The PDK used here is IHP SG13G2 with a modified .lib file: the timing, capacitance and power values were changed, while the .lef, .gds and wire RC files are unchanged. All results below are for the modified .lib, and differ from what the original PDK gives.

--- src/rtl/irq_ctrl_pkg.sv ---
// Shared types and constants for the irq_ctrl interrupt controller.
// Holds the FSM state encoding, the register offsets and the vector base.
package irq_ctrl_pkg;

    typedef enum logic [1:0] {
        IDLE    = 2'd0,
        REQ     = 2'd1,
        SERVICE = 2'd2
    } state_t;

    localparam logic [1:0] REG_PENDING   = 2'd0;
    localparam logic [1:0] REG_MASK      = 2'd1;
    localparam logic [1:0] REG_INSERVICE = 2'd2;
    localparam logic [1:0] REG_EOI       = 2'd3;

    // The core adds this to the acknowledged ID to index its vector table.
    localparam logic [15:0] VECTOR_BASE = 16'h07F0;

endpackage

--- src/rtl/irq_ctrl_if.sv ---
// Core-side bus of the interrupt controller: register access, acknowledge and INT.
// master = CPU core side, slave = irq_ctrl side.
interface irq_ctrl_if;
    logic [11:0] address;
    logic [15:0] wr_data;
    logic        memwt;
    logic        intack;
    logic        int_o;
    logic [15:0] rd_data;
    logic        rd_sel;

    modport master (
        output address, wr_data, memwt, intack,
        input  int_o, rd_data, rd_sel
    );

    modport slave (
        input  address, wr_data, memwt, intack,
        output int_o, rd_data, rd_sel
    );
endinterface

--- src/rtl/irq_ctrl_prio_enc.sv ---
// Lowest-index-wins priority encoder with valid flag and one-hot winner.
// WIDTH may be 1..16; idx is always 4 bits wide.
module irq_prio_enc #(
    parameter int WIDTH = 8
) (
    input  logic [WIDTH-1:0] req,
    output logic             valid,
    output logic [3:0]       idx,
    output logic [WIDTH-1:0] onehot
);

    // Scan from the top so the lowest set index is the last assignment.
    always_comb begin
        valid = 1'b0;
        idx   = 4'd0;
        for (int i = WIDTH - 1; i >= 0; i--) begin
            if (req[i]) begin
                valid = 1'b1;
                idx   = 4'(i);
            end
        end
    end

    generate
        for (genvar gi = 0; gi < WIDTH; gi++) begin : g_onehot
            assign onehot[gi] = valid && (idx == 4'(gi));
        end
    endgenerate

endmodule

--- src/rtl/irq_ctrl.sv ---
// Programmable interrupt controller: edge-triggered sources, mask, in-service tracking.
// Define IRQ_CTRL_NESTING_EN to let a higher-priority source preempt one in service.
module irq_ctrl
    import irq_ctrl_pkg::*;
#(
    parameter int          NUM_IRQ   = 8,
    parameter logic [11:0] BASE_ADDR = 12'hFF0
) (
    input  logic               clk,
    input  logic               rst_n,
    input  logic [NUM_IRQ-1:0] irq,
    irq_ctrl_if.slave          bus
);

    logic [NUM_IRQ-1:0] pending_reg, pending_next;
    logic [NUM_IRQ-1:0] mask_reg, mask_next;
    logic [NUM_IRQ-1:0] in_service_reg, in_service_next;
    logic [NUM_IRQ-1:0] irq_prev_reg;
    state_t             state_reg;
    logic [3:0]         id_reg;
    logic               int_reg;

    logic [11:0]        offset;
    logic               hit;
    logic [1:0]         reg_sel;
    logic               wr_en;
    logic [NUM_IRQ-1:0] wr_bits;
    logic [NUM_IRQ-1:0] w1c_bits;
    logic               eoi_wr;
    logic               ack_fire;
    logic [NUM_IRQ-1:0] ack_bits;
    logic [NUM_IRQ-1:0] edges;

    logic               cand_valid;
    logic [3:0]         cand_idx;
    logic [NUM_IRQ-1:0] cand_onehot;
    logic               isr_valid;
    logic [3:0]         isr_idx;
    logic [NUM_IRQ-1:0] isr_onehot;

    logic               rd_sel;
    logic [15:0]        rd_data;

    // Address decode: modular subtraction keeps the window check a single compare.
    assign offset   = bus.address - BASE_ADDR;
    assign hit      = (offset < 12'd4);
    assign reg_sel  = offset[1:0];
    assign wr_en    = bus.memwt && hit;
    assign wr_bits  = bus.wr_data[NUM_IRQ-1:0];
    assign w1c_bits = (wr_en && reg_sel == REG_PENDING) ? wr_bits : '0;
    assign eoi_wr   = wr_en && (reg_sel == REG_EOI);
    assign ack_fire = (state_reg == REQ) && bus.intack;
    assign edges    = irq & ~irq_prev_reg;

    generate
        for (genvar gi = 0; gi < NUM_IRQ; gi++) begin : g_ack
            assign ack_bits[gi] = ack_fire && (id_reg == 4'(gi));
        end
    endgenerate

    irq_prio_enc #(.WIDTH(NUM_IRQ)) u_cand_enc (
        .req    (pending_reg & mask_reg),
        .valid  (cand_valid),
        .idx    (cand_idx),
        .onehot (cand_onehot)
    );

    irq_prio_enc #(.WIDTH(NUM_IRQ)) u_isr_enc (
        .req    (in_service_reg),
        .valid  (isr_valid),
        .idx    (isr_idx),
        .onehot (isr_onehot)
    );

    // New edges are OR-ed in last so they win over W1C and acknowledge clears.
    assign pending_next    = (pending_reg & ~w1c_bits & ~ack_bits) | edges;
    assign mask_next       = (wr_en && reg_sel == REG_MASK) ? wr_bits : mask_reg;
    assign in_service_next = (in_service_reg & ~(eoi_wr ? isr_onehot : '0)) | ack_bits;

    always_ff @(posedge clk) begin
        if (!rst_n) begin
            pending_reg    <= '0;
            mask_reg       <= '0;
            in_service_reg <= '0;
            irq_prev_reg   <= '0;
        end else begin
            pending_reg    <= pending_next;
            mask_reg       <= mask_next;
            in_service_reg <= in_service_next;
            irq_prev_reg   <= irq;
        end
    end

    always_ff @(posedge clk) begin
        if (!rst_n) begin
            state_reg <= IDLE;
            id_reg    <= 4'd0;
            int_reg   <= 1'b0;
        end else begin
            case (state_reg)
                IDLE: begin
                    if (cand_valid && !isr_valid) begin
                        id_reg    <= cand_idx;
                        int_reg   <= 1'b1;
                        state_reg <= REQ;
                    end
                end
                REQ: begin
                    if (bus.intack) begin
                        int_reg   <= 1'b0;
                        state_reg <= SERVICE;
                    end
                end
                SERVICE: begin
                    if (!isr_valid) begin
                        state_reg <= IDLE;
                    end
`ifdef IRQ_CTRL_NESTING_EN
                    else if (cand_valid && (cand_idx < isr_idx)) begin
                        id_reg    <= cand_idx;
                        int_reg   <= 1'b1;
                        state_reg <= REQ;
                    end
`endif
                end
                default: begin
                    state_reg <= IDLE;
                    int_reg   <= 1'b0;
                end
            endcase
        end
    end

    // Acknowledge owns the data bus; only a real REQ returns a non-zero ID.
    always_comb begin
        rd_sel  = 1'b0;
        rd_data = 16'h0000;
        if (bus.intack) begin
            rd_sel = 1'b1;
            if (state_reg == REQ) begin
                rd_data = {12'h000, id_reg};
            end
        end else if (hit && !bus.memwt) begin
            rd_sel = 1'b1;
            case (reg_sel)
                REG_PENDING:   rd_data = 16'(pending_reg);
                REG_MASK:      rd_data = 16'(mask_reg);
                REG_INSERVICE: rd_data = 16'(in_service_reg);
                default:       rd_data = 16'h0000;
            endcase
        end
    end

    assign bus.rd_sel  = rd_sel;
    assign bus.rd_data = rd_data;
    assign bus.int_o   = int_reg;

    logic unused_bits;
    assign unused_bits = ^{isr_idx, cand_onehot, bus.wr_data};

endmodule

--- src/flat_wrapper.sv ---
// flat-port wrapper written by rule: the top's interface ports become plain ports
module irq_ctrl_flat import irq_ctrl_pkg::*;
#(
    parameter int          NUM_IRQ   = 8,
    parameter logic [11:0] BASE_ADDR = 12'hFF0
)
  (clk, rst_n, irq, bus_address, bus_wr_data, bus_memwt, bus_intack, bus_int_o, bus_rd_data, bus_rd_sel);
  irq_ctrl_if bus_i ();
  input  logic clk;
  input  logic rst_n;
  input  logic [NUM_IRQ-1:0] irq;
  input wire logic [$bits(bus_i.address)-1:0] bus_address;
  input wire logic [$bits(bus_i.wr_data)-1:0] bus_wr_data;
  input wire logic [$bits(bus_i.memwt)-1:0] bus_memwt;
  input wire logic [$bits(bus_i.intack)-1:0] bus_intack;
  output wire logic [$bits(bus_i.int_o)-1:0] bus_int_o;
  output wire logic [$bits(bus_i.rd_data)-1:0] bus_rd_data;
  output wire logic [$bits(bus_i.rd_sel)-1:0] bus_rd_sel;
  assign bus_i.address = bus_address;
  assign bus_i.wr_data = bus_wr_data;
  assign bus_i.memwt = bus_memwt;
  assign bus_i.intack = bus_intack;
  assign bus_int_o = bus_i.int_o;
  assign bus_rd_data = bus_i.rd_data;
  assign bus_rd_sel = bus_i.rd_sel;
  irq_ctrl #(.NUM_IRQ(NUM_IRQ), .BASE_ADDR(BASE_ADDR)) u_core (.clk(clk), .rst_n(rst_n), .irq(irq), .bus(bus_i));
endmodule
--- config.mk ---
export PLATFORM = ihp-sg13g2
export DESIGN_NAME = irq_ctrl_flat
export DESIGN_NICKNAME = d
export VERILOG_FILES = /design/src/rtl/irq_ctrl_pkg.sv /design/src/rtl/irq_ctrl_if.sv /design/src/rtl/irq_ctrl_prio_enc.sv /design/src/rtl/irq_ctrl.sv /design/src/flat_wrapper.sv
export SDC_FILE = /design/constraint.sdc
export NUM_CORES = 1
export LEC_CHECK = 0
export BUFFER_PORTS_ARGS = -buffer_cell sg13g2_buf_2
export CAP_MARGIN = 30
export CORE_MARGIN = 20
export CORE_UTILIZATION = 49
export DETAILED_ROUTE_END_ITERATION = 10
export HOLD_SLACK_MARGIN = 0.15
export LIB_FILES = /design/modified/sg13g2_stdcell_typ_1p20V_25C.lib
export PLACE_DENSITY = 0.89
export SYNTH_ARGS = -nofsm -noshare
export SYNTH_HDL_FRONTEND = slang
export SYNTH_SLANG_ARGS = --single-unit
--- constraint.sdc ---
create_clock -name clk -period 0.9 [get_ports clk]
set_input_delay 0.045 -clock clk [delete_from_list [all_inputs] [get_ports clk]]
set_output_delay 0.045 -clock clk [all_outputs]
set_load 0.005 [all_outputs]
--- ihp-sg13g2_excerpts/config.mk ---
# From ihp-sg13g2/config.mk (excerpt)
# The design's config.mk overrides what is set with ?=.
export DONT_USE_CELLS += \
sg13g2_lgcp_1 \
sg13g2_sighold \
sg13g2_slgcp_1 \
sg13g2_dfrbp_2
export CORE_MARGIN ?= 17.5
export PLACE_DENSITY ?= 0.65
export MIN_ROUTING_LAYER    ?= Metal2
export MAX_ROUTING_LAYER    ?= Metal5
--- ihp-sg13g2_excerpts/tech.lef ---
# From ihp-sg13g2/lef/sg13g2_tech.lef (excerpt)
LAYER Metal2
  TYPE ROUTING ;
  DIRECTION VERTICAL ;
  PITCH 0.48 ;
  WIDTH 0.20 ;
END Metal2
LAYER Metal3
  TYPE ROUTING ;
  DIRECTION HORIZONTAL ;
  PITCH 0.42 ;
  WIDTH 0.20 ;
END Metal3
LAYER Metal4
  TYPE ROUTING ;
  DIRECTION VERTICAL ;
  PITCH 0.48 ;
  WIDTH 0.20 ;
END Metal4
LAYER Metal5
  TYPE ROUTING ;
  DIRECTION HORIZONTAL ;
  PITCH 0.42 ;
  WIDTH 0.20 ;
END Metal5
# From ihp-sg13g2/lef/sg13g2_stdcell.lef (excerpt)
SITE CoreSite
  CLASS CORE ;
  SIZE 0.48 BY 3.78 ;
END CoreSite
--- ihp-sg13g2_excerpts/setRC.tcl ---
# From ihp-sg13g2/setRC.tcl (excerpt)
# kohm/um and pF/um, for estimates until the routed wires are extracted.
set_layer_rc -layer Metal2 -resistance 2.53519E-03 -capacitance 1.69121E-04
set_layer_rc -layer Metal3 -resistance 1.54329E-03 -capacitance 1.82832E-04
set_layer_rc -layer Metal4 -resistance 6.31424E-04 -capacitance 1.66454E-04
set_layer_rc -layer Metal5 -resistance 6.84051E-04 -capacitance 8.57431E-05
set_wire_rc -signal -resistance 2.07259E-03 -capacitance 1.73072E-04
set_wire_rc -clock -resistance 2.48603E-03 -capacitance 1.44812E-04
--- ihp-sg13g2_excerpts/modified/cells.lib ---
/* modified .lib: these are not the original PDK's values */
/* Excerpt of the modified library that the flow read. It holds, for a selection of cell families,
   the type with the most total area after synthesis (run 1). It also covers part of the worst setup
   path after layout (run 1). Some of that path's arcs have their delay table, with only the index
   points near the path's slews and loads. Where several tables fit an arc's edges, the slowest sets
   its delay; tables that set no delay on this path are left out. Further tables are examples, with
   their first few index points only. Everything else is left out. */
/* /design/modified/sg13g2_stdcell_typ_1p20V_25C.lib (modified) */
library (sg13g2_stdcell_typ_1p20V_25C) {
  delay_model : table_lookup;
  capacitive_load_unit (1,pf);
  leakage_power_unit : "1pW";
  time_unit : "1ns";
  voltage_unit : "1V";
  input_threshold_pct_fall : 50;
  input_threshold_pct_rise : 50;
  nom_voltage : 1.2;
  output_threshold_pct_fall : 50;
  output_threshold_pct_rise : 50;
  slew_lower_threshold_pct_fall : 20;
  slew_lower_threshold_pct_rise : 20;
  slew_upper_threshold_pct_fall : 80;
  slew_upper_threshold_pct_rise : 80;
  power_lut_template (POWER_7x7ds1) {
    variable_1 : input_transition_time;
    variable_2 : total_output_net_capacitance;
  }
  lu_table_template (TIMING_DELAY_7x7ds1) {
    variable_1 : input_net_transition;
    variable_2 : total_output_net_capacitance;
  }
  power_lut_template (passive_POWER_7x1ds1) {
    variable_1 : input_transition_time;
  }
  cell (sg13g2_a21oi_1) {
    area : 9.072;
    cell_leakage_power : 85.8578;
    pin (Y) {
      direction : "output";
      function : "!((A1*A2)+B1)";
      max_capacitance : 0.3;
      internal_power () {
        related_pin : "B1";
        rise_power (POWER_7x7ds1) {
          index_1 ("0.0186, 0.0966");
          index_2 ("0.001, 0.0234, 0.039");
          values ( \
            "0.00189611, 0.00227442, 0.00223953", \
            "0.00184585, 0.00206401, 0.00210462" \
          );
        }
      }
    }
    pin (A1) {
      direction : "input";
      capacitance : 0.00210974;
    }
    pin (A2) {
      direction : "input";
      capacitance : 0.00213464;
    }
    pin (B1) {
      direction : "input";
      capacitance : 0.0020148;
    }
  }
  cell (sg13g2_a21oi_2) {
    area : 14.5152;
    pin (Y) {
      direction : "output";
      function : "!((A1*A2)+B1)";
      max_capacitance : 0.6;
      timing () {
        related_pin : "B1";
        timing_sense : negative_unate;
        timing_type : combinational;
        when : "(A1 * !A2)";
        cell_rise (TIMING_DELAY_7x7ds1) {
          index_1 ("0.0186, 0.0966");
          index_2 ("0.001, 0.0468");
          values ( \
            "0.0401992, 0.177198", \
            "0.0660543, 0.212434" \
          );
        }
      }
    }
    pin (A1) {
      direction : "input";
      capacitance : 0.00406913;
    }
    pin (A2) {
      direction : "input";
      capacitance : 0.0042562;
    }
    pin (B1) {
      direction : "input";
      capacitance : 0.00394808;
    }
  }
  cell (sg13g2_and2_1) {
    area : 9.072;
    cell_leakage_power : 100.455;
    pin (X) {
      direction : "output";
      function : "(A*B)";
      max_capacitance : 0.3;
      timing () {
        related_pin : "A";
        timing_sense : positive_unate;
        timing_type : combinational;
        cell_rise (TIMING_DELAY_7x7ds1) {
          index_1 ("0.0186, 0.0966");
          index_2 ("0.001, 0.0234");
          values ( \
            "0.078231, 0.159397", \
            "0.116215, 0.198529" \
          );
        }
      }
    }
    pin (A) {
      direction : "input";
      capacitance : 0.00180522;
    }
    pin (B) {
      direction : "input";
      capacitance : 0.00180065;
    }
  }
  cell (sg13g2_buf_1) {
    area : 7.2576;
    cell_leakage_power : 84.9441;
    pin (X) {
      direction : "output";
      function : "A";
      max_capacitance : 0.3;
    }
    pin (A) {
      direction : "input";
      capacitance : 0.00167491;
    }
  }
  cell (sg13g2_buf_2) {
    area : 9.072;
    pin (X) {
      direction : "output";
      function : "A";
      max_capacitance : 0.6;
      timing () {
        related_pin : "A";
        timing_sense : positive_unate;
        timing_type : combinational;
        cell_rise (TIMING_DELAY_7x7ds1) {
          index_1 ("0.0966, 0.174");
          index_2 ("0.001, 0.0468");
          values ( \
            "0.11595, 0.204257", \
            "0.145989, 0.236132" \
          );
        }
      }
    }
    pin (A) {
      direction : "input";
      capacitance : 0.00193825;
    }
  }
  cell (sg13g2_dfrbpq_1) {
    area : 48.9888;
    cell_leakage_power : 454.359;
    pin (Q) {
      direction : "output";
      function : "IQ";
      max_capacitance : 0.3;
    }
    pin (CLK) {
      direction : "input";
      capacitance : 0.0025758;
      internal_power () {
        rise_power (passive_POWER_7x1ds1) {
          index_1 ("0.0186, 0.0966");
          values ( \
            "0.00850604, 0.00820859" \
          );
        }
      }
    }
    pin (D) {
      direction : "input";
      capacitance : 0.00132025;
    }
    pin (RESET_B) {
      direction : "input";
      capacitance : 0.00473059;
    }
    ff (IQ,IQN) {
      clear : "RESET_B'";
      clocked_on : "CLK";
      next_state : "D";
    }
  }
  cell (sg13g2_dfrbpq_2) {
    area : 50.8032;
    pin (Q) {
      direction : "output";
      function : "IQ";
      max_capacitance : 0.6;
      timing () {
        related_pin : "CLK";
        timing_sense : non_unate;
        timing_type : rising_edge;
        cell_fall (TIMING_DELAY_7x7ds1) {
          index_1 ("0.0186, 0.0966");
          index_2 ("0.001, 0.0468");
          values ( \
            "0.153452, 0.210835", \
            "0.188023, 0.24534" \
          );
        }
      }
    }
    pin (CLK) {
      direction : "input";
      capacitance : 0.00258453;
    }
    pin (D) {
      direction : "input";
      capacitance : 0.00132365;
    }
    pin (RESET_B) {
      direction : "input";
      capacitance : 0.00477157;
    }
    ff (IQ,IQN) {
      clear : "RESET_B'";
      clocked_on : "CLK";
      next_state : "D";
    }
  }
  cell (sg13g2_inv_1) {
    area : 5.4432;
    cell_leakage_power : 79.384;
    pin (Y) {
      direction : "output";
      function : "!(A)";
      max_capacitance : 0.3;
      timing () {
        related_pin : "A";
        timing_sense : negative_unate;
        timing_type : combinational;
        cell_rise (TIMING_DELAY_7x7ds1) {
          index_1 ("0.0186, 0.0966, 0.174");
          index_2 ("0.001, 0.0234");
          values ( \
            "0.0193308, 0.0798031", \
            "0.0374434, 0.119736", \
            "0.0464917, 0.151368" \
          );
        }
      }
    }
    pin (A) {
      direction : "input";
      capacitance : 0.00197854;
    }
  }
  cell (sg13g2_mux2_1) {
    area : 18.144;
    cell_leakage_power : 165.047;
    pin (X) {
      direction : "output";
      function : "(!S*A0)+(S*A1)";
      max_capacitance : 0.3;
      timing () {
        related_pin : "A0";
        timing_sense : positive_unate;
        timing_type : combinational;
        cell_rise (TIMING_DELAY_7x7ds1) {
          index_1 ("0.0186, 0.0966");
          index_2 ("0.001, 0.0234");
          values ( \
            "0.0816506, 0.154637", \
            "0.118354, 0.191684" \
          );
        }
      }
      internal_power () {
        related_pin : "S";
        rise_power (POWER_7x7ds1) {
          index_1 ("0.0186, 0.0966, 0.174");
          index_2 ("0.001, 0.0234, 0.039");
          values ( \
            "0.00644451, 0.00671473, 0.00673426", \
            "0.00637966, 0.00663618, 0.00667764", \
            "0.0063575, 0.00656376, 0.00660749" \
          );
        }
      }
    }
    pin (A0) {
      direction : "input";
      capacitance : 0.00244688;
    }
    pin (A1) {
      direction : "input";
      capacitance : 0.00253846;
    }
    pin (S) {
      direction : "input";
      capacitance : 0.00444427;
    }
  }
  cell (sg13g2_nand2b_1) {
    area : 9.072;
    cell_leakage_power : 132.477;
    pin (Y) {
      direction : "output";
      function : "!(!A_N*B)";
      max_capacitance : 0.3;
    }
    pin (A_N) {
      direction : "input";
      capacitance : 0.0017489;
    }
    pin (B) {
      direction : "input";
      capacitance : 0.00235979;
    }
  }
  cell (sg13g2_nand4_1) {
    area : 10.8864;
    pin (Y) {
      direction : "output";
      function : "!(A*B*C*D)";
      max_capacitance : 0.3;
      timing () {
        related_pin : "A";
        timing_sense : negative_unate;
        timing_type : combinational;
        cell_fall (TIMING_DELAY_7x7ds1) {
          index_1 ("0.174, 0.3294");
          index_2 ("0.001, 0.0234");
          values ( \
            "0.0884816, 0.263388", \
            "0.111417, 0.315657" \
          );
        }
      }
    }
    pin (A) {
      direction : "input";
      capacitance : 0.0022394;
    }
    pin (B) {
      direction : "input";
      capacitance : 0.00234807;
    }
    pin (C) {
      direction : "input";
      capacitance : 0.00236267;
    }
    pin (D) {
      direction : "input";
      capacitance : 0.00233949;
    }
  }
  cell (sg13g2_nor2_1) {
    area : 7.2576;
    cell_leakage_power : 83.7527;
    pin (Y) {
      direction : "output";
      function : "!(A+B)";
      max_capacitance : 0.3;
    }
    pin (A) {
      direction : "input";
      capacitance : 0.00243254;
    }
    pin (B) {
      direction : "input";
      capacitance : 0.00233525;
    }
  }
  cell (sg13g2_nor4_2) {
    area : 21.7728;
    pin (Y) {
      direction : "output";
      function : "!(A+B+C+D)";
      max_capacitance : 0.6;
      timing () {
        related_pin : "A";
        timing_sense : negative_unate;
        timing_type : combinational;
        cell_rise (TIMING_DELAY_7x7ds1) {
          index_1 ("0.0186, 0.0966, 0.174");
          index_2 ("0.001, 0.0468");
          values ( \
            "0.104532, 0.362947", \
            "0.12846, 0.387393", \
            "0.144115, 0.405755" \
          );
        }
      }
    }
    pin (A) {
      direction : "input";
      capacitance : 0.0046071;
    }
    pin (B) {
      direction : "input";
      capacitance : 0.00457373;
    }
    pin (C) {
      direction : "input";
      capacitance : 0.00453765;
    }
    pin (D) {
      direction : "input";
      capacitance : 0.00442718;
    }
  }
  cell (sg13g2_o21ai_1) {
    area : 9.072;
    cell_leakage_power : 116.509;
    pin (Y) {
      direction : "output";
      function : "!((A1+A2)*B1)";
      max_capacitance : 0.3;
      timing () {
        related_pin : "A2";
        timing_sense : negative_unate;
        timing_type : combinational;
        cell_fall (TIMING_DELAY_7x7ds1) {
          index_1 ("0.0186, 0.0966, 0.174");
          index_2 ("0.001, 0.0234");
          values ( \
            "0.0393224, 0.133673", \
            "0.0625656, 0.168741", \
            "0.0752713, 0.197652" \
          );
        }
      }
    }
    pin (A1) {
      direction : "input";
      capacitance : 0.00229265;
    }
    pin (A2) {
      direction : "input";
      capacitance : 0.00227161;
    }
    pin (B1) {
      direction : "input";
      capacitance : 0.00218255;
    }
  }
  cell (sg13g2_or2_1) {
    area : 9.072;
    cell_leakage_power : 102.257;
    pin (X) {
      direction : "output";
      function : "(A+B)";
      max_capacitance : 0.3;
      timing () {
        related_pin : "A";
        timing_sense : positive_unate;
        timing_type : combinational;
        cell_rise (TIMING_DELAY_7x7ds1) {
          index_1 ("0.0186, 0.0966, 0.174");
          index_2 ("0.001, 0.0234, 0.039");
          values ( \
            "0.0552394, 0.119894, 0.162459", \
            "0.0916598, 0.156827, 0.199444", \
            "0.115147, 0.181167, 0.223743" \
          );
        }
      }
    }
    pin (A) {
      direction : "input";
      capacitance : 0.00170344;
    }
    pin (B) {
      direction : "input";
      capacitance : 0.00158501;
    }
  }
  cell (sg13g2_tiehi) {
    area : 7.2576;
    cell_leakage_power : 48.7755;
    pin (L_HI) {
      direction : "output";
      function : "1";
    }
  }
}
(results with the modified .lib)
## After elaboration in Yosys (flattened, before gate mapping)

Cells that the tools add are included.

| word-level totals | value |
|---|---|
| flip-flop bits (word level) | 39 |
| bits of input ports | 40 |
| word-level logic and storage cells | 122 |

| operators by class | value |
|---|---|
| add/subtract/negate cells | 1 |
| magnitude comparators | 1 |
| eq/ne operators | 22 |
| muxes and demuxes | 47 |
| bitwise operators | 12 |
| reduce and logical (&&, ||, !) cells | 32 |

Operators with widths:

| kind | number |
|---|---|
| two-way mux 4 bit | 15 |
| AND 8 bit | 5 |
| == test 4 x 3 -> 1 bit, second input constant | 8 |
| two-way mux 16 bit | 2 |
| NOT 8 bit | 4 |
| case mux 8 bit (3 select lines) | 1 |
| logical AND 1 bit | 23 |
| two-way mux 1 bit | 20 |
| == test 4 x 2 -> 1 bit, second input constant | 4 |
| two-way mux 8 bit | 2 |
| OR 8 bit | 2 |
| < comparator 12 x 3 -> 1 bit, second input constant | 1 |
| subtractor 12 bit, second input constant | 1 |
| == test 4 x 1 -> 1 bit, second input constant | 2 |
| logical NOT 4 bit | 2 |
| == test 2 bit, second input constant | 3 |
| two-way mux 2 bit | 3 |
| two-way mux 3 bit | 2 |
| case mux 2 bit (3 select lines) | 1 |
| AND reduction 3 bit | 2 |
| == test 2 x 1 -> 1 bit, second input constant | 2 |
| logical NOT 2 bit | 2 |
| inequality test 2 bit, second input constant | 2 |
| case mux 1 bit (3 select lines) | 1 |
| 4 further kinds | 5 |

## Longest topological paths before layout

Gate-level depths: netlist (run 1).

| depth | value |
|---|---|
| depth in word-level cells | 14 |
| depth in mapped cells | 6 |
| gate-level depth less buffers | 5 |

## By module

From an unflattened synthesis (run 1), not the netlist that was laid out.

| second synthesis, totals | value |
|---|---|
| cells, all modules | 316 |
| area total of the unflattened synthesis | 4522.7 um^2 |

Modules (own cells, without submodules):

| module | instances | cells each | area each (um^2) | sequential area each (um^2) |
|---|---|---|---|---|
| irq_ctrl | 1 | 256 | 4018.3 | 1910.6 |
| irq_prio_enc | 2 | 30 | 252.2 | 0.0 |

## Least setup slack after synthesis (run 1)

OpenSTA, ideal clock, no wires.

| path | value |
|---|---|
| path type | register to register |
| from | register u_core.in_service_reg[2] |
| to | register u_core.id_reg[1] |
| setup time | 0.109 ns |
| arrival | 0.860 ns |
| data required time | 0.791 ns |
| path slack | -0.069 ns |
| stages on the path, launching flop included | 6 |
| period minus slack after synthesis | 0.969 ns |
| cells stage by stage | dfrbpq_1 nor4_1 nand4_1 nor2b_1 mux2_1 and2_1 |

| on the way | value |
|---|---|
| word-level cells in the longest chain between the ends | 6 |

Ends and longest elaborated chain:

| what | RTL line | text |
|---|---|---|
| start: declaration | irq_ctrl.sv:17 | `logic [NUM_IRQ-1:0] in_service_reg, in_service_next;` |
| start signal: assignment | irq_ctrl.sv:89 | `in_service_reg <= in_service_next;` |
| two-way mux 1 bit (3 in a row) | irq_ctrl_prio_enc.sv:17 | `if (req[i]) begin` |
| logical NOT 1 bit | irq_ctrl.sv:102 | `if (cand_valid && !isr_valid) begin` |
| logical AND 1 bit | irq_ctrl.sv:102 |  |
| AND reduction 2 bit (no source line) | - |  |
| end signal: assignment | irq_ctrl.sv:103 | `id_reg <= cand_idx;` |
| end: declaration | irq_ctrl.sv:20 | `logic [3:0] id_reg;` |

Every way passes these cells.
A chain may end at the register's enable or synchronous reset.

## Final worst setup path (run 1)

| path | value |
|---|---|
| from | register u_core.in_service_reg[3] |
| to | register u_core.id_reg[0] |

| on the way | value |
|---|---|
| word-level cells in the longest chain between the ends | 7 |

Ends and longest elaborated chain:

| what | RTL line |
|---|---|
| two-way mux 1 bit (4 in a row) | irq_ctrl_prio_enc.sv:17 |
| logical NOT 1 bit | irq_ctrl.sv:102 |
| logical AND 1 bit | irq_ctrl.sv:102 |
| AND reduction 2 bit (no source line) | - |

Every way passes these cells.

## Use of the excerpt's cells after synthesis (run 1)

Instances and area:

| library cell | number | area of all instances (um^2) |
|---|---|---|
| dfrbpq_1 | 38 | 1861.6 |
| mux2_1 | 15 | 272.2 |
| a21oi_1 | 27 | 244.9 |
| and2_1 | 19 | 172.4 |
| nand2b_1 | 19 | 172.4 |
| nor2_1 | 17 | 123.4 |
| o21ai_1 | 13 | 117.9 |
| buf_1 | 15 | 108.9 |
| nand4_1 | 6 | 65.3 |
| inv_1 | 10 | 54.4 |
| or2_1 | 6 | 54.4 |
| nor4_2 | 1 | 21.8 |
| tiehi | 1 | 7.3 |
| types not in the excerpt (13) | 62 | 634.5 |
| all cells | 249 | 3911.3 |

## Worst setup path after layout (run 1), arc by arc

Loads are pin plus wire capacitance. Wire resistance can move a delay away from a plain table lookup.

| start of the path | value |
|---|---|
| path type | register to register |
| launch clock arrival | 0.2660 ns |

Arcs:

| library cell | timing arc | edges | input wire delay (ns) | input transition (ns) | output load (pF) | arc delay (ns) | arrival at the output (ns) |
|---|---|---|---|---|---|---|---|
| dfrbpq_2 | CLK -> Q | rise -> fall | 0.0000 | 0.0463 | 0.0102 | 0.1773 | 0.4433 |
| nor4_2 | A -> Y | fall -> rise | 0.0001 | 0.0270 | 0.0165 | 0.1943 | 0.6378 |
| nand4_1 | A -> Y | rise -> fall | 0.0004 | 0.1800 | 0.0197 | 0.2358 | 0.8740 |
| nor2b_1 | A -> Y | fall -> rise | 0.0006 | 0.2232 | 0.0110 | 0.1461 | 1.0207 |
| buf_2 | A -> X | rise -> rise | 0.0001 | 0.1272 | 0.0189 | 0.1625 | 1.1833 |
| o21ai_1 | A2 -> Y | rise -> fall | 0.0001 | 0.0639 | 0.0053 | 0.0721 | 1.2555 |
| a21oi_2 | B1 -> Y | fall -> rise | 0.0000 | 0.0593 | 0.0046 | 0.0647 | 1.3203 |

| at the end point | value |
|---|---|
| arrival | 1.3203 ns |
| data required time | 1.0596 ns |
| path slack | -0.2608 ns |

(results with the modified .lib)
==> results of run 1 <==
Yosys cell counts, drive strengths merged, types with 2 or more instances:
cell	count	area, µm²
dfrbpq	38	1860
a21oi	27	245
and2	19	172
nand2b	19	172
nand2	17	123
nor2	17	123
buf	16	123
mux2	15	272
a22oi	14	152
o21ai	13	118
inv	10	54.4
a21o	7	88.9
nand4	6	65.3
nor4	6	76.2
or2	6	54.4
nand3b	5	63.5
nor3	5	45.4
or3	2	25.4
or4	2	29.0
critical path, cell delays in order (launching register included):
cell      delay (ns)
dfrbpq_2        0.18
nor4_2          0.19
nand4_1         0.24
nor2b_1         0.15
buf_2           0.16
o21ai_1         0.07
a21oi_2         0.06
stage by stage:
step	setup slack (ns)	area, µm²	hold WS (ns)
after floorplan	-0.00890	4240	0.138
after global placement	-0.0961	4940	0.227
after detailed placement	-0.165	4940	0.230
after CTS	-0.156	5610	0.108
after global routing	-0.296	5910	0.129
final	-0.261	5910	0.133
report_power, final:
group,switching (mW),internal [mW]
Combinational,0.127,0.126
Sequential,0.0133,1.79
Clock,0.365,0.293
Total,0.505,2.21
cell families after synthesis:
kind of cell / after synthesis / synth area share
buf+inv: 26 / 0.0455
compound gates: 61 / 0.154
flops: 38 / 0.476
other cells: 2 / 0.00371
simple gates: 107 / 0.251
mux: 15 / 0.0696
layout make-up:
| cell class | instances | share of cell area |
|---|---|---|
| flip-flops and latches | 38 | 0.318 |
| multi-input cells | 183 | 0.342 |
| inverters | 10 | 0.0104 |
| repair buffers | 134 | 0.247 |
| clock buffers | 11 | 0.0270 |
| tie cells | 46 | 0.0565 |
worst paths after layout:
check             slack [ns]                     start  depth (start not counted)             endpoint
hold / removal          0.13                bus_intack                          4  u_core.state_reg[1]
hold reg to reg         0.28          u_core.bus.int_o                          2     u_core.bus.int_o
setup / recovery       -0.26  u_core.in_service_reg[3]                          6     u_core.id_reg[0]
setup reg to reg       -0.26  u_core.in_service_reg[3]                          6     u_core.id_reg[0]
layer usage:
layer | GRT usage | wire length [µm] | vias to the layer above
Metal1 | - | - | 1198
Metal2 | 0.224 | 5740 | 1081
Metal3 | 0.116 | 3930 | 175
Metal4 | 0.00143 | 1010 | 4
Metal5 | 0 | 25 | -
timing repair:
action / in CTS / in global routing
gates cloned: 0 / 0
pin swaps: 27 / 12
endpoints found under the hold margin: 33 / 12
hold buffers: 20 / 1
endpoints found under the setup margin: 25 / 33
gates resized for setup: 23 / 54
setup buffers: 12 / 3
==> flow_metrics.py, run 1 <==
metrics = {
    "sta": {
        "fin_crit_ns": 1.16,
        "max_freq_mhz": 862,
        "max_slew.worst_pin.slew_ns": 0.263,
        "period_share": 1.29,
        "post-route-worst-setup-slack_ns": -0.261,
        "final_max_slew_viol_count": 0,
        "finalSetupViolations": 30,
        "finalHoldViolCount": 0,
        "rsz0062_at_grt": "yes",
        "fin_setup_tns_ns": -3.56,
        "clock_skew_ns": 0.00770,
        "slew_headroom": 0.895,
        "drv_fanout": 0,
    },
    "yosys": {
        "syn_area_per_cell_um2": 15.7,
        "synth_flop_cell": "dfrbpq_1",
        "yosysSeqAreaShare": 0.476,
        "synth-seq-cells": 38,
        "ys_warn_count": 1,
        "synth_cells": 249,
        "synth.distinct_cells": 26,
        "synth_area_mm2": 0.00391,
    },
    "clocking": {
        "clk_pin_slew_ns": 0.05,
        "root_buffer": "buf_4",
        "cts_buffers": 9,
        "h-tree-depth": 3,
        "insertion_delay_ns": 0.27,
        "cts_buffer_depth": 2,
        "clock_sinks": 38,
        "cts_tree": "done",
    },
    "drt": {
        "wl_per_cell_um": 25.4,
        "num_vias": 2458,
        "viasPerCell": 5.82,
        "first_iter_violations": 256,
        "final_antenna_net_count": 0,
        "drtPass1Iterations": 5,
        "routed_wl_um": 10700,
        "drc": 0,
    },
    "floorplan": {
        "dieArea_mm2": 0.0167,
        "rows": 22,
        "io_pins": 58,
        "fp.dieW_um": 129,
        "fp.dieH_um": 129,
        "tap_cells": 0,
        "start_util": 0.530,
        "coreArea_mm2": 0.00738,
    },
    "final_layout": {
        "final_common_cell": "buf_2",
        "fin_util": 0.801,
        "layout_common_cells": "57 x buf_2, 44 x buf_1, 38 x tiehi",
        "drive_gt1_frac": 0.291,
        "synthToLayoutAreaGrowth_pct": 51.2,
        "insertedDiodeCount": 0,
        "fin_nets": 462,
        "multi_input_area_mm2": 0.00202,
        "instances_no_fill": 422,
        "n_fill_cell": 267,
        "regArea_mm2": 0.00188,
    },
    "placement": {
        "dp_cells": 379,
        "port_buffers": 41,
        "place_hpwl_um": 7080,
        "gp_congestion": 0.502,
    },
    "worst_setup_path": {
        "start_kind": "flip-flop",
        "cp_max_fo": 3,
        "critPathRequiredTime_ns": 1.06,
        "cp-end-kind": "flip-flop",
        "worstSetupPathType": "flip-flop to flip-flop",
        "cp.arrival_ns": 1.32,
    },
    "pwr": {
        "peakVddDrop_v": 0.00827,
        "p_leak_nw": 121,
        "power.density_mw_per_mm2": 459,
        "power_mw": 2.71,
    },
    "global_routing": {
        "grt_pass1_vias": 2296,
        "grt_max_degree": 9,
        "grt_remaining_overflow": 0,
        "grt_pass1_wl_um": 14900,
        "antenna_found_initial": 0,
        "grt_usage": 0.0822,
    },
    "status": {
        "failed_checks": "setup timing",
        "outcome": "finished, violations left",
    },
    "flow_run": {
        "maxCapViolCount": 0,
    },
    "hold_path": {
        "min_path_type": "input port to flip-flop",
    },
}
No activity file was read; power rests on OpenSTA's default activity.
==> run 2, diff against run 1 <==
--- a/config.mk
+++ b/config.mk
@@ -12,7 +12,7 @@
 export DETAILED_ROUTE_END_ITERATION = 10
 export HOLD_SLACK_MARGIN = 0.15
 export LIB_FILES = /design/modified/sg13g2_stdcell_typ_1p20V_25C.lib
-export PLACE_DENSITY = 0.89
+export PLACE_DENSITY = 0.83
 export SYNTH_ARGS = -nofsm -noshare
 export SYNTH_HDL_FRONTEND = slang
 export SYNTH_SLANG_ARGS = --single-unit
(results with the modified .lib)
==> run 2 against run 1 <==
  * Critical path depth unchanged
  * Via count down 7.0%
  * Sequential cell count unchanged
  * Hold slack better by 0.012 ns
  * Non-clock buffer count down 3
  * Wire length down 9.4%
  * The flow still finishes with violations (setup timing)
  * Die area unchanged
  * Utilization down 1.1 points
  * First-iteration DRC count down 41%
==> flow_metrics.py, run 2 (synthesized netlist as in run 1, its figures left out) <==
metrics = {
    "status": {
        "outcome": "finished, violations left",
        "failed_checks": "setup timing",
    },
    "final_layout": {
        "drive_gt1_frac": 0.277,
        "fin_nets": 459,
        "insertedDiodeCount": 0,
        "synthToLayoutAreaGrowth_pct": 49.0,
        "n_fill_cell": 303,
        "regArea_mm2": 0.00188,
        "multi_input_area_mm2": 0.00201,
        "layout_common_cells": "52 x buf_1, 50 x buf_2, 38 x tiehi",
        "final_common_cell": "buf_1",
        "instances_no_fill": 419,
        "fin_area_mm2": 0.00583,
    },
    "hold_path": {
        "min_to": "u_core.state_reg[1]",
        "holdCritStartpoint": "bus_intack",
        "whs_path_depth": 4,
        "min_path_type": "input port to flip-flop",
    },
    "clocking": {
        "clk_pin_slew_ns": 0.05,
        "holdBufCountCts": 18,
        "insertion_delay_ns": 0.27,
        "cts_buffers": 9,
        "cts_buffer_depth": 2,
        "root_buffer": "buf_4",
        "cts_tree": "done",
        "h-tree-depth": 3,
        "clock_sinks": 38,
    },
    "worst_setup_path": {
        "cp.arrival_ns": 1.27,
        "cp_slowest_stage_delay_ns": 0.22,
        "cp_max_fo": 5,
        "crit_family": "simple AND/OR/NAND/NOR gates",
        "reg2reg_depth": 6,
        "cp-end-kind": "flip-flop",
        "worstSetupPathType": "flip-flop to flip-flop",
        "start_kind": "flip-flop",
        "path_common_cell": "buf_1",
        "r2r-start": "u_core.state_reg[1]",
        "path_cells": "buf_1 > nand3b_1 > buf_1 > or4_1 > buf_1 > a21oi_2",
        "slowest_stage": "or4_1",
        "path_buf_inv": 3,
        "critPathRequiredTime_ns": 1.05,
        "r2r_slack_ns": -0.22,
        "reg2reg_to": "u_core.in_service_reg[2]",
        "critical_path_depth": 6,
    },
    "floorplan": {
        "dieArea_mm2": 0.0167,
        "fp.dieH_um": 129,
        "coreArea_mm2": 0.00738,
        "tap_cells": 0,
        "rows": 22,
        "start_util": 0.530,
        "io_pins": 58,
        "fp.dieW_um": 129,
    },
    "drt": {
        "drtPass1Iterations": 4,
        "routed_wl_um": 9700,
        "wl_per_cell_um": 23.1,
        "first_iter_violations": 150,
        "final_antenna_net_count": 0,
        "num_vias": 2287,
        "viasPerCell": 5.46,
        "drc": 0,
    },
    "global_routing": {
        "grt_pass1_vias": 2247,
        "grt_max_degree": 9,
        "grt_remaining_overflow": 0,
        "antenna_found_initial": 0,
        "grt_pass1_wl_um": 14100,
        "grt_usage": 0.0782,
    },
    "sta": {
        "max_slew.worst_pin.slew_ns": 0.254,
        "finalSetupViolations": 28,
        "clock_skew_ns": 0.00926,
        "final_max_slew_viol_count": 0,
        "fin_setup_tns_ns": -3.28,
        "fin_crit_ns": 1.12,
        "drv_fanout": 0,
        "post-route-worst-setup-slack_ns": -0.222,
        "rsz0062_at_grt": "yes",
        "finalHoldViolCount": 0,
        "max_freq_mhz": 891,
        "period_share": 1.25,
        "slew_headroom": 0.899,
    },
    "flow_run": {
        "maxCapViolCount": 0,
    },
    "pwr": {
        "p_comb_frac": 0.085,
        "p_int_mw": 2.20,
        "power.density_mw_per_mm2": 460,
        "p_sw_mw": 0.484,
        "p_leak_nw": 120,
        "p_sw_frac": 0.181,
        "p_seq_frac": 0.673,
        "peakVddDrop_v": 0.00460,
        "clockPowerShare": 0.242,
    },
    "placement": {
        "dp_cells": 377,
        "port_buffers": 41,
        "place_hpwl_um": 7130,
        "place_area_mm2": 0.00493,
        "gp_congestion": 0.493,
    },
}
[run 2: worst max path at each step]
stage,from,endpoint,slack (ns)
floorplan,u_core.in_service_reg[3],u_core.id_reg[1],-0.009
global placement,bus_address[7],u_core.mask_reg[4],-0.11
detailed placement,bus_address[10],u_core.mask_reg[4],-0.17
CTS,u_core.state_reg[0],bus_rd_data[0],-0.15
global route,u_core.state_reg[1],u_core.in_service_reg[2],-0.26
finish,u_core.state_reg[1],u_core.in_service_reg[2],-0.22
[run 2: metrics by stage]
step	total power [mW]	setup WS (ns)	hold slack (ns)	utilization
final	2.68	-0.222	0.145	0.789
after floorplan	1.91	-0.00890	0.138	-
after detailed placement	1.99	-0.169	0.230	0.668
after CTS	2.67	-0.148	0.121	0.753
after global routing	2.80	-0.258	0.128	0.789
after global placement	1.98	-0.108	0.227	0.668
[run 2: tightest hold or removal path, stage by stage]
cell      delay [ns]
buf_2           0.07
nand3b_1        0.09
buf_1           0.12
a21oi_2         0.06
[run 2: cell type report]
type                       instances  area share
multi-input combinational        183       0.345
sequential                        38       0.323
timing repair buffer             131       0.237
tie                               46      0.0573
clock buffer                      11      0.0274
inverter                          10      0.0103
[run 2: power by group through the flow]
stage | Combinational (mW) | Clock (mW) | Sequential (mW)
6_report | 0.227 | 0.648 | 1.80
4_1_cts | 0.202 | 0.671 | 1.80
2_1_floorplan | 0.0927 | 0 | 1.82
5_1_grt | 0.253 | 0.739 | 1.80
3_3_place_gp | 0.162 | 0 | 1.82
3_5_place_dp | 0.169 | 0 | 1.82
[run 2: timing repair]
action / CTS / global route
endpoints found under the hold margin: 30 / 1
setup buffers: 14 / 9
gates resized for setup: 28 / 39
endpoints found under the setup margin: 23 / 30
pin swaps: 24 / 22
[run 2: layer usage]
layer,wire (µm),track usage
Metal2,5390,0.214
Metal3,3660,0.108
Metal4,598,0.00399
Metal5,50,0
==> run 3, diff against run 2 <==
--- a/config.mk
+++ b/config.mk
@@ -8,11 +8,12 @@
 export BUFFER_PORTS_ARGS = -buffer_cell sg13g2_buf_2
 export CAP_MARGIN = 30
 export CORE_MARGIN = 20
-export CORE_UTILIZATION = 49
+export CORE_UTILIZATION = 50
+export CTS_BUF_LIST = sg13g2_buf_8
 export DETAILED_ROUTE_END_ITERATION = 10
 export HOLD_SLACK_MARGIN = 0.15
 export LIB_FILES = /design/modified/sg13g2_stdcell_typ_1p20V_25C.lib
-export PLACE_DENSITY = 0.83
+export PLACE_DENSITY = 0.84
 export SYNTH_ARGS = -nofsm -noshare
 export SYNTH_HDL_FRONTEND = slang
 export SYNTH_SLANG_ARGS = --single-unit
(results with the modified .lib)
==> run 3 against run 2 <==
  * The run still ends with setup timing unresolved
  * Clock skew shrank 0.0032 ns
  * Die area shrank 1.4%
  * First-iteration DRC count up 43%
  * Count of clock-buffer cells in the layout shrank 2
  * Critical path type unchanged
  * Largest cell class unchanged
==> flow_metrics.py, run 3 (synthesized netlist as in run 1, its figures left out) <==
metrics = {
    "worst_setup_path": {
        "start_kind": "flip-flop",
        "cp-end-kind": "flip-flop",
        "crit_family": "simple AND/OR/NAND/NOR gates",
        "cp_max_fo": 3,
        "cp.arrival_ns": 1.12,
        "critPathRequiredTime_ns": 0.99,
        "slowest_stage": "dfrbpq_2",
        "path_buf_inv": 1,
        "path_cells": "nor4_2 > buf_2 > and2_2 > nand4_1 > o21ai_1 > a21oi_1",
        "worstSetupPathType": "flip-flop to flip-flop",
        "cp_slowest_stage_delay_ns": 0.17,
    },
    "drt": {
        "drtPass1Iterations": 4,
        "first_iter_violations": 214,
        "drc": 0,
        "viasPerCell": 5.45,
        "num_vias": 2354,
        "final_antenna_net_count": 0,
        "routed_wl_um": 10100,
        "wl_per_cell_um": 23.5,
    },
    "status": {
        "outcome": "finished, violations left",
        "failed_checks": "setup timing",
    },
    "floorplan": {
        "rows": 22,
        "tap_cells": 0,
        "start_util": 0.536,
        "coreArea_mm2": 0.00730,
        "dieArea_mm2": 0.0165,
        "fp.dieH_um": 128,
        "io_pins": 58,
        "fp.dieW_um": 128,
    },
    "sta": {
        "finalHoldViolCount": 0,
        "slew_headroom": 0.903,
        "drv_fanout": 0,
        "finalSetupViolations": 32,
        "final_max_slew_viol_count": 0,
        "clock_skew_ns": 0.00603,
        "rsz0062_at_grt": "yes",
        "whs_ns": 0.182,
        "fin_crit_ns": 1.03,
        "max_slew.worst_pin.slew_ns": 0.244,
        "post-route-worst-setup-slack_ns": -0.126,
        "period_share": 1.14,
        "max_freq_mhz": 975,
    },
    "global_routing": {
        "grt_max_degree": 9,
        "grt_pass1_wl_um": 14900,
        "grt_pass1_vias": 2272,
        "antenna_found_initial": 0,
        "grt_remaining_overflow": 0,
        "grt_usage": 0.0831,
    },
    "pwr": {
        "power.density_mw_per_mm2": 499,
        "p_leak_nw": 112,
        "peakVddDrop_v": 0.00353,
    },
    "final_layout": {
        "drive_gt1_frac": 0.245,
        "fin_nets": 467,
        "insertedDiodeCount": 0,
        "instances_no_fill": 432,
        "synthToLayoutAreaGrowth_pct": 52.9,
        "layout_common_cells": "54 x buf_2, 54 x buf_1, 38 x tiehi",
    },
    "clocking": {
        "clock_sinks": 38,
        "cts_tree": "done",
        "cts_buffer_depth": 2,
        "insertion_delay_ns": 0.21,
        "cts_buffers": 9,
        "h-tree-depth": 3,
        "root_buffer": "buf_8",
        "clk_pin_slew_ns": 0.04,
    },
    "flow_run": {
        "maxCapViolCount": 0,
    },
    "placement": {
        "port_buffers": 41,
        "gp_congestion": 0.494,
        "place_hpwl_um": 7160,
        "dp_cells": 379,
    },
    "hold_path": {
        "min_path_type": "input port to flip-flop",
    },
}
## run 3: changes by cell type in the layout (fill, tap and decap cells not counted), sizes merged
| cell | previous run | this run |
|---|---|---|
| buf | 124 | 130 |
| inv | 10 | 17 |
## run 3: timing repair
item | CTS | global route
hold endpoints to repair | 28 | 0
resized for setup | 22 | 40
endpoints found under the setup margin | 20 | 39
hold buffers | 18 | 0
setup buffers | 12 | 12
gates cloned | 0 | 0
pin swaps | 20 | 20
## run 3: final timing paths
kind | start | end | slack, ns | depth (start not counted)
hold reg to reg | u_core.irq_prev_reg[5] | u_core.pending_reg[5] | 0.28 | 2
setup / recovery | u_core.in_service_reg[3] | u_core.in_service_reg[7] | -0.13 | 6
setup reg to reg | u_core.in_service_reg[3] | u_core.in_service_reg[7] | -0.13 | 6
hold / removal | rst_n | u_core.mask_reg[3] | 0.18 | 3
## run 3: stage by stage
step	setup WS (ns)	setup TNS, ns	total power [mW]	utilization	area (µm²)
finish	-0.126	-1.66	2.98	0.819	5980
global route	-0.193	-3.88	3.10	0.819	5980
CTS	-0.0848	-0.763	2.97	0.775	5660
detailed placement	-0.146	-2.56	1.99	0.677	4940
global placement	-0.107	-1.99	1.98	0.677	4940
floorplan	-0.00890	-0.00890	1.91	-	4240
## run 3: layer usage
metal	GRT usage	wire length (µm)	vias up
Metal5	0	49	-
Metal4	0.00608	861	6
Metal3	0.112	3600	136
Metal2	0.230	5630	1003
Metal1	-	-	1209
## run 3: layout make-up
type / count / area, µm²
multi-input cells: 183 / 1990
flip-flops and latches: 38 / 1870
repair buffers: 139 / 1480
fillers: 277 / 1320
tie cells: 46 / 334
clock buffers: 9 / 212
inverters: 10 / 54.4
clock inverters: 7 / 38.1
## run 3: worst min-delay path, delay by kind of cell
kind                   cells  cell delay (ns)
buffers and inverters      2             0.21
and+or+nand+nor            1             0.09
## run 3: power by group
part | internal, mW | total (mW) | switching [mW]
Clock | 0.499 | 0.945 | 0.446
Combinational | 0.116 | 0.234 | 0.118
Sequential | 1.79 | 1.80 | 0.0115
Total | 2.41 | 2.98 | 0.576
